==> src/rtl/serial_add_pkg.sv <==
// -----------------------------------------------------------------------------
// serial_add_pkg
// Shared definitions for the byte-serial adder/subtractor:
//   - state_e : FSM state encoding (IDLE, ADD, DONE)
//   - BYTE_W  : width of the shared adder slice, in bits
//   - idx_width() : index-counter width for a given byte count
// -----------------------------------------------------------------------------
package serial_add_pkg;

  localparam int BYTE_W = 8;

  typedef enum logic [1:0] {
    IDLE = 2'd0,
    ADD  = 2'd1,
    DONE = 2'd2
  } state_e;

  // Width of a counter that indexes nbytes bytes; never narrower than 1 bit.
  function automatic int idx_width(input int nbytes);
    return (nbytes > 1) ? $clog2(nbytes) : 1;
  endfunction

endpackage : serial_add_pkg

==> src/rtl/rca8_slice.sv <==
// -----------------------------------------------------------------------------
// rca8_slice
// Purely combinational 8-bit ripple-carry adder slice.
// Ports:
//   x, y : 8-bit addends
//   ci   : carry in
//   s    : 8-bit sum
//   co   : carry out of bit 7
//   c6   : carry out of bit 6 (the carry into bit 7), used for signed overflow
// -----------------------------------------------------------------------------
module rca8_slice (
  input  logic [7:0] x,
  input  logic [7:0] y,
  input  logic       ci,
  output logic [7:0] s,
  output logic       co,
  output logic       c6
);

  logic [8:0] c;

  // NOTE: every combinational output gets a value before any conditional
  // or looped logic so no path leaves it unassigned (which would infer a latch).
  always_comb begin
    c    = '0;
    s    = '0;
    c[0] = ci;
    for (int i = 0; i < 8; i++) begin
      s[i]   = x[i] ^ y[i] ^ c[i];
      c[i+1] = (x[i] & y[i]) | (x[i] & c[i]) | (y[i] & c[i]);
    end
  end

  assign co = c[8];
  assign c6 = c[7];

endmodule : rca8_slice

==> src/rtl/serial_add_ctrl.sv <==
// -----------------------------------------------------------------------------
// serial_add_ctrl
// Byte-serial signed adder/subtractor. One shared 8-bit slice processes the
// operands LSB byte first, one byte per clock, under a three-state FSM.
//
// Parameters:
//   NBYTES : operand width in bytes (2..16); W = 8*NBYTES
// Ports:
//   clk    : clock, rising edge
//   rst_n  : asynchronous active-low reset
//   start  : operation request, accepted when ready is high
//   sub    : 0 = a+b, 1 = a-b (sampled with start)
//   a, b   : signed operands (sampled with start)
//   ready  : high in IDLE and DONE (start will be accepted)
//   done   : one-cycle pulse, result valid
//   sum    : result; intermediate bytes appear while adding
//   cout   : carry out of the MSB (on subtract, 1 = no borrow)
//   v      : signed overflow
// -----------------------------------------------------------------------------
module serial_add_ctrl
  import serial_add_pkg::*;
#(
  parameter int NBYTES = 4
) (
  input  logic                     clk,
  input  logic                     rst_n,
  input  logic                     start,
  input  logic                     sub,
  input  logic [BYTE_W*NBYTES-1:0] a,
  input  logic [BYTE_W*NBYTES-1:0] b,
  output logic                     ready,
  output logic                     done,
  output logic [BYTE_W*NBYTES-1:0] sum,
  output logic                     cout,
  output logic                     v
);

  localparam int W     = BYTE_W * NBYTES;
  localparam int IDX_W = idx_width(NBYTES);
  localparam logic [IDX_W-1:0] LAST_IDX = IDX_W'(NBYTES - 1);

  // ---------------------------------------------------------------------------
  // State
  // ---------------------------------------------------------------------------
  state_e           state_q, state_d;
  logic [W-1:0]     a_q, a_d;
  logic [W-1:0]     b_q, b_d;       // holds ~b when subtracting
  logic [IDX_W-1:0] idx_q, idx_d;
  logic             carry_q, carry_d;
  logic [W-1:0]     sum_q, sum_d;
  logic             cout_q, cout_d;
  logic             v_q, v_d;

  // ---------------------------------------------------------------------------
  // Byte select for the shared slice
  // ---------------------------------------------------------------------------
  logic [7:0] a_byte, b_byte, slice_s;
  logic       slice_co, slice_c6;

  always_comb begin
    a_byte = a_q[7:0];
    b_byte = b_q[7:0];
    for (int i = 0; i < NBYTES; i++) begin
      if (idx_q == IDX_W'(i)) begin
        a_byte = a_q[i*BYTE_W +: BYTE_W];
        b_byte = b_q[i*BYTE_W +: BYTE_W];
      end
    end
  end

  rca8_slice u_slice (
    .x  (a_byte),
    .y  (b_byte),
    .ci (carry_q),
    .s  (slice_s),
    .co (slice_co),
    .c6 (slice_c6)
  );

  // ---------------------------------------------------------------------------
  // Next-state and datapath update
  // ---------------------------------------------------------------------------
  always_comb begin
    state_d = state_q;
    a_d     = a_q;
    b_d     = b_q;
    idx_d   = idx_q;
    carry_d = carry_q;
    sum_d   = sum_q;
    cout_d  = cout_q;
    v_d     = v_q;

    unique case (state_q)
      IDLE, DONE: begin
        if (start) begin
          // Subtraction is a + ~b + 1: invert b here and seed the carry with 1.
          a_d     = a;
          b_d     = sub ? ~b : b;
          idx_d   = '0;
          carry_d = sub;
          state_d = ADD;
        end else if (state_q == DONE) begin
          state_d = IDLE;
        end
      end

      ADD: begin
        for (int i = 0; i < NBYTES; i++) begin
          if (idx_q == IDX_W'(i)) begin
            sum_d[i*BYTE_W +: BYTE_W] = slice_s;
          end
        end
        carry_d = slice_co;
        idx_d   = idx_q + 1'b1;
        if (idx_q == LAST_IDX) begin
          // Flags come from the top byte only; overflow is carry-in vs
          // carry-out of the sign bit, identical for add and subtract.
          cout_d  = slice_co;
          v_d     = slice_co ^ slice_c6;
          state_d = DONE;
        end
      end

      default: state_d = IDLE;
    endcase
  end

  // NOTE: sequential state uses non-blocking assignments so every register
  // samples the pre-edge values regardless of statement order.
  // NOTE: the operand and result registers are plain flops (not a memory
  // array), so clearing them in the async reset is cheap and keeps a
  // discarded operation from leaking into later outputs.
  always_ff @(posedge clk or negedge rst_n) begin
    if (!rst_n) begin
      state_q <= IDLE;
      a_q     <= '0;
      b_q     <= '0;
      idx_q   <= '0;
      carry_q <= 1'b0;
      sum_q   <= '0;
      cout_q  <= 1'b0;
      v_q     <= 1'b0;
    end else begin
      state_q <= state_d;
      a_q     <= a_d;
      b_q     <= b_d;
      idx_q   <= idx_d;
      carry_q <= carry_d;
      sum_q   <= sum_d;
      cout_q  <= cout_d;
      v_q     <= v_d;
    end
  end

  // ---------------------------------------------------------------------------
  // Outputs
  // ---------------------------------------------------------------------------
  assign ready = (state_q != ADD);
  assign done  = (state_q == DONE);
  assign sum   = sum_q;
  assign cout  = cout_q;
  assign v     = v_q;

endmodule : serial_add_ctrl

==> config.mk <==
export PLATFORM = ihp-sg13g2
export DESIGN_NAME = serial_add_ctrl
export DESIGN_NICKNAME = d
export VERILOG_FILES = /design/src/rtl/serial_add_pkg.sv /design/src/rtl/rca8_slice.sv /design/src/rtl/serial_add_ctrl.sv
export SDC_FILE = /design/constraint.sdc
export NUM_CORES = 1
export LEC_CHECK = 0
export BUFFER_PORTS_ARGS = -buffer_cell sg13g2_buf_4
export CAP_MARGIN = 10
export CORE_ASPECT_RATIO = 0.6
export CORE_MARGIN = 30
export CORE_UTILIZATION = 55
export DETAILED_ROUTE_END_ITERATION = 10
export GPL_TIMING_DRIVEN = 0
export PLACE_DENSITY = 0.86
export SLEW_MARGIN = 25
export SYNTH_ARGS = -nofsm -noshare
export SYNTH_HDL_FRONTEND = slang
export SYNTH_SLANG_ARGS = --single-unit
==> constraint.sdc <==
create_clock -name clk -period 2.13 [get_ports clk]
set_clock_uncertainty 0.2 [all_clocks]
set_input_delay 0 -clock clk [delete_from_list [all_inputs] [get_ports clk]]
set_output_delay 0 -clock clk [all_outputs]
set_load 0.02 [all_outputs]
; ---- Word-level counts from Yosys, hierarchy flattened
; Index checks and enable logic that the tools add are counted.
[classes]
add_sub_neg = 1
n_eq_ne = 9
mux = 15
bitwise = 58
reduce_logical = 11
[ops]
columns = cell, count
row1 = 2-to-1 mux 8 bit, 6
row2 = 2-to-1 mux 32 bit, 1
row3 = inverter 32 bit, 1
row4 = bitwise AND 1 bit, 24
row5 = XOR 1 bit, 17
row6 = bitwise OR 1 bit, 16
row7 = AND reduction 2 bit, 7
row8 = 2-to-1 mux 2 bit, 4
row9 = case mux 2 bit (2 select lines), 2
row10 = equality test 2 bit (second input constant), 3
row11 = equality test 2 x 1 -> 1 bit (second input constant), 2
row12 = logical NOT 2 bit, 2
row13 = != test 2 bit (second input constant), 2
row14 = != test 3 bit (second input constant), 1
row15 = adder 2 x 1 -> 2 bit (second input constant), 1
row16 = != test 2 x 1 -> 1 bit (second input constant), 1
row17 = case mux 1 bit (2 select lines), 1
row18 = nonzero test 2 bit, 1
row19 = OR reduction 2 bit, 1
row20 = 2-to-1 mux 1 bit, 1
[word_totals]
reg_bits = 103
in_bits = 68
output_inout_bits = 36
elab_cells = 105

; ---- Depth between registers and ports, before layout
[depth]
ltp_word = 29
mapped_depth = 10
depth_no_buf = 7

; ---- By module
; Synthesis repeated with hierarchy kept, for this count alone.
[hier_totals]
hier_cells = 380
area_unflattened_um2 = 8861.5
[modules_own_cells]
columns = mod, instances, cells_per_inst, area_each_um2, seq_area_each_um2
row1 = serial_add_ctrl, 1, 320, 8241.0, 5045.8
row2 = rca8_slice, 1, 60, 620.4, 0.0

; ---- Worst setup path before layout
; Ideal clock, no wire load.
[synth_timing]
path_kind = reg-to-reg
start = register idx_q[1]
end = register carry_q
setup_ns = 0.121
arrival_time_ns = 1.456
t_required_ns = 1.809
path_slack_ns = 0.352
stages_incl_launch_ff = 10
n_path_buf = 3
synth_period_minus_slack_ns = 1.778
cell_sequence = dfrbpq_1 > buf_8 > buf_8 > mux4_1 > a22oi_1 > a21oi_2 > a221oi_1 > buf_8 > nor3_2 > or3_1
[synth_between]
elab_chain_len = 29
elab_cells_between_ends = 50
cone_classes = eq/ne: 3 / mux: 7 / bitwise: 40
[synth_lines]
columns = element, line
row1 = "start, declared", serial_add_ctrl.sv:48  ; logic [IDX_W-1:0] idx_q, idx_d;
row2 = "start signal, assigned", serial_add_ctrl.sv:147  ; idx_q <= idx_d;
row3 = equality test 2 x 1 -> 1 bit, serial_add_ctrl.sv:64  ; if (idx_q == IDX_W'(i)) begin
row4 = 2-to-1 mux 8 bit (3 in a row), serial_add_ctrl.sv:64
row5 = bitwise AND 1 bit, rca8_slice.sv:30  ; c[i+1] = (x[i] & y[i]) | (x[i] & c[i]) | (y[i] & c[i]);
row6 = bitwise OR 1 bit (2 in a row), rca8_slice.sv:30
row7 = bitwise AND 1 bit, rca8_slice.sv:30
row8 = bitwise OR 1 bit (2 in a row), rca8_slice.sv:30
row9 = bitwise AND 1 bit, rca8_slice.sv:30
row10 = bitwise OR 1 bit (2 in a row), rca8_slice.sv:30
row11 = [6 not listed], --
row12 = bitwise AND 1 bit, rca8_slice.sv:30
row13 = bitwise OR 1 bit (2 in a row), rca8_slice.sv:30
row14 = bitwise AND 1 bit, rca8_slice.sv:30
row15 = bitwise OR 1 bit (2 in a row), rca8_slice.sv:30
row16 = bitwise AND 1 bit, rca8_slice.sv:30
row17 = bitwise OR 1 bit, rca8_slice.sv:30
row18 = bitwise OR 1 bit *, rca8_slice.sv:30
row19 = case mux 1 bit (2 select lines) *, serial_add_ctrl.sv:93  ; unique case (state_q)
row20 = "end signal, assigned", serial_add_ctrl.sv:148  ; carry_q <= carry_d;
row21 = "end, declared", serial_add_ctrl.sv:49  ; logic carry_q, carry_d;
; Mark *: on every way between the ends. The rest lies on a longest branch, timed or not.
; A chain may end at the register's enable or synchronous reset.

; ---- Worst setup path after layout
[layout_timing]
start = register idx_q[1]
end = register sum_q[6] (netlist: sum[6])
[layout_between]
elab_chain_len = 23
elab_cells_between_ends = 43
cone_classes = eq/ne: 3 / mux: 6 / bitwise: 32 / reduce/logical: 2
[layout_lines]
columns = element, line
row1 = equality test 2 x 1 -> 1 bit, serial_add_ctrl.sv:64
row2 = 2-to-1 mux 8 bit (3 in a row), serial_add_ctrl.sv:64
row3 = bitwise AND 1 bit, rca8_slice.sv:30
row4 = bitwise OR 1 bit (2 in a row), rca8_slice.sv:30
row5 = bitwise AND 1 bit, rca8_slice.sv:30
row6 = bitwise OR 1 bit (2 in a row), rca8_slice.sv:30
row7 = bitwise AND 1 bit, rca8_slice.sv:30
row8 = bitwise OR 1 bit (2 in a row), rca8_slice.sv:30
row9 = bitwise AND 1 bit, rca8_slice.sv:30
row10 = bitwise OR 1 bit (2 in a row), rca8_slice.sv:30
row11 = bitwise AND 1 bit, rca8_slice.sv:30
row12 = bitwise OR 1 bit (2 in a row), rca8_slice.sv:30
row13 = bitwise AND 1 bit, rca8_slice.sv:30
row14 = bitwise OR 1 bit (2 in a row), rca8_slice.sv:30
row15 = XOR 1 bit, rca8_slice.sv:29  ; s[i] = x[i] ^ y[i] ^ c[i];
row16 = "end signal, assigned", serial_add_ctrl.sv:149  ; sum_q <= sum_d;
row17 = "end, declared", serial_add_ctrl.sv:50  ; logic [W-1:0] sum_q, sum_d;
; Parallel ways exist; a longest one is shown, timed or not.

==> PnR_summary.wiki <==
{| class="wikitable"
! Metric !! Value
|-
| Max Root-Sink Buffers || 2
|-
| Final routed wirelength across all metal layers || 26900 um
|-
| Post-DR vias/cell || between 6 and 7
|-
| Post-Syn Instances || 464
|-
| Via count of the first global-routing pass || 4939
|-
| Leading cell type in the layout, fill and taps excluded || buf_4
|-
| Routed Antenna Nets || 0
|-
| Post-synthesis compound-gate area fraction || 0.0840
|-
| Delay of the slowest critical-path stage || ~0.23 ns
|-
| Measured slew at the worst slew-check pin || 0.504 ns
|-
| Most used cell along the critical path || buf_8
|-
| Full die area || 36800 um^2
|-
| Post-synthesis cell type count || 32
|-
| Number of nets in the synthesized netlist || 532
|-
| Insertion delay to the later sink of the worst-skew pair || around 0.30 ns
|-
| Final core utilization || 0.821
|-
| Share of cell area taken by muxes after synthesis || 0.145
|-
| Placer congestion estimate || 0.538
|-
| Clock transition at path regs || approximately 0.03 ns
|-
| N_taps || 0
|-
| Worst Setup Slack, final || -0.0105 ns
|-
| Detail-routed net length per standard cell || 36.4 um
|-
| Highest achievable clock rate || 0.467 GHz
|-
| Worst min path class || primary input to flop
|-
| Outcome || finished with violations
|-
| Area of combinational cells with multiple inputs || roughly 4000 um^2
|-
| Post-synthesis xor/xnor area fraction || 0.0714
|-
| Count of buffer and inverter cells on the critical path || 8
|-
| Highest fanout seen on the critical path || 8
|-
| Synth top area share || 0.539
|-
| Aggregate global routing overflow || 0
|-
| Main combinational cell family by area after synthesis || multiplexers
|-
| Remaining DRCs || 0
|-
| Worst-path cell with the longest stage delay || mux4_1
|-
| Number of I/O port buffers || 102
|-
| Startpoint type of the worst setup path || flop
|-
| Effective utilization at floorplan || 0.566
|-
| Number of antenna cells inserted || 0
|-
| Die height || 161 um
|-
| Number of antenna violations at the first check in global routing || 0
|-
| Floorplan die width || 228 um
|-
| Io pins || approximately 100
|-
| Placement Rows || 26
|-
| Layout filler cell count || 522
|-
| Mapped Avg Cell Area || 20.2 um^2
|-
| Floorplan core area || 16500 um^2
|-
| Simple logic cell fraction of the synthesized area || 0.125
|-
| Max-capacitance violation count || 0
|-
| Yosys synthesis warning count || 1
|-
| Deepest level of the CTS H-tree || 4
|-
| Delay-heaviest family, CP || buffers and inverters
|-
| Final Hold Violating Endpoints || 0
|-
| Cell breakdown of the critical path || buf_8 > buf_8 > buf_8 > buf_8 > buf_8 > mux4_1 > buf_1 > buf_1 > xnor2_1 > nand3_1 > nor2_1 > a221oi_1 > buf_2 > mux2_1
|-
| Summed instance area of the synthesized netlist || 9350 um^2
|-
| Number of clock sinks || roughly 100
|-
| Number of storage elements in the synthesis netlist || 103
|-
| Master cell of the clock root buffer || buf_8
|-
| Combined global-route utilization of all metal layers || 0.0948
|-
| Worst-case register-to-register setup slack || -0.01 ns
|-
| Highest-count cells in the layout ignoring fill and taps || buf_4 (104), dfrbpq_1 (103), buf_1 (80)
|-
| Area of all sequential standard cells || 5050 um^2
|-
| Critical path arrival || 2.12 ns
|-
| Cell accounting for the most synthesized area || dfrbpq_1
|-
| Worst Setup Path Type || flop to flop
|-
| Violated checks || fanout limit, setup timing
|-
| Via Count || 4832
|-
| Dominant synthesized flop cell || dfrbpq_1
|-
| Part of the Yosys area used for sequential elements || 0.539
|-
| Crit. End Element || flop
|-
| Pin count of the biggest net entering global routing || 17
|-
| Worst relative slew slack || 0.799
|-
| Area overhead of the layout relative to synthesis || 44.9%
|-
| First-pass detailed-route iteration total || 5
|-
| Half-perimeter wire length after placement || 17600 um
|-
| Min Clock Period, post-route || 2.14 ns
|-
| Final-stage net count || 800
|-
| Global-route wire length before repair || 38600 um
|-
| Number of clock buffers inserted by TritonCTS || 17
|-
| Drt initial violations || 483
|-
| Proportion of layout cells with a drive suffix above 1 || 0.203
|-
| TritonCTS clock tree || done
|-
| Setup-failing EPs final || 4
|-
| Worst Path Required || between 2 and 2.5 ns
|-
| Ranking of synthesized cells by area || dfrbpq_1 (54%), mux2_1 (8.0%), mux4_1 (6.5%), xnor2_1 (6.5%), o21ai_1 (6.1%)
|-
| Ratio of final minimum period to clock period || 1.00
|-
| Max-fanout violation count || 1
|-
| Fin. max-slew vios || 0
|}
## metrics by stage
step	instances	hold slack, ns	setup WS (ns)	instance area [um^2]	setup TNS, ns
after detailed placement	607	-0.00493	-0.666	11100	-9.39
after global placement	566	-0.00572	0.122	10800	0
after CTS	727	0.0234	0.0379	13400	0
after global routing	739	0.0664	-0.0437	13500	-0.323
final	739	0.0809	-0.0105	13500	-0.0229
after floorplan	464	-0.103	0.352	9350	0
## per-layer routing
metal | share of wire | track usage | wire [um] | up-vias
Metal1 | - | - | - | 2250
Metal5 | 0.0036 | 0 | 96 | -
Metal4 | 0.075 | 0.00450 | 2030 | 12
Metal3 | 0.43 | 0.152 | 11600 | 304
Metal2 | 0.49 | 0.232 | 13100 | 2266
## tightest hold or removal path: stages
cell	delay, ns
dlygate4sd3_1	0.36
buf_4	0.08
mux2_1	0.10
## what timing repair did
action	CTS	global route
pin swaps	2	8
endpoints found under the hold margin	66	0
setup endpoints to repair	34	20
setup buffers	16	14
gates resized for setup	16	12
hold buffers	78	0
## cells in the mapped netlist, drive strengths merged (2+ instances only)
| master | n |
|---|---|
| a21oi | 10 |
| or2 | 3 |
| nor2b | 5 |
| buf | 30 |
| or3 | 3 |
| nor2 | 14 |
| a21o | 4 |
| nand2 | 74 |
| inv | 8 |
| o21ai | 63 |
| dfrbpq | 103 |
| nand4 | 4 |
| a22oi | 3 |
| xnor2 | 42 |
| mux2 | 41 |
| xor2 | 4 |
| a221oi | 2 |
| nand3 | 11 |
| mux4 | 16 |
| nor3 | 4 |
| or4 | 5 |
| nand2b | 7 |
| and2 | 5 |
## path summary, 6_finish.rpt
| path | cells past startpoint | to | start |
|---|---|---|---|
| worst max-delay path | 14 | sum[6] | idx_q[1] |
| worst min-delay path | 3 | a_q[1] | a[1] |
| worst max register to register | 14 | sum[6] | idx_q[1] |
| worst min register to register | 2 | sum[19] | sum[19] |
| max in group asynchronous | 6 | sum[12] | rst_n |
| min in group asynchronous | 3 | sum[7] | rst_n |
## layout make-up
class | instances | share of cell area
inverter | 8 | 0.00321
clock buffer | 17 | 0.0553
timing repair buffer | 249 | 0.246
multi-input combinational | 323 | 0.295
sequential | 103 | 0.372
buffer | 30 | 0.0240
clock inverter | 9 | 0.00362
## kinds of logic after synthesis
group | count (synthesis)
AOI/OAI and AO/OA | 82
xor gates and xnor gates | 46
buffers and inverters | 38
DFF | 103
muxes | 57
and+or+nand+nor | 138
## sequential cells by signal (all words and copies together), names as in the netlist
signal	cells
b_q	32
sum	32
idx_q	2
v	1
carry_q	1
state_q	2
a_q	32
cout	1
Power is left out: the tool's default activity adds up to more than one toggle a clock period on the data nets, which glitch-free logic cannot reach.
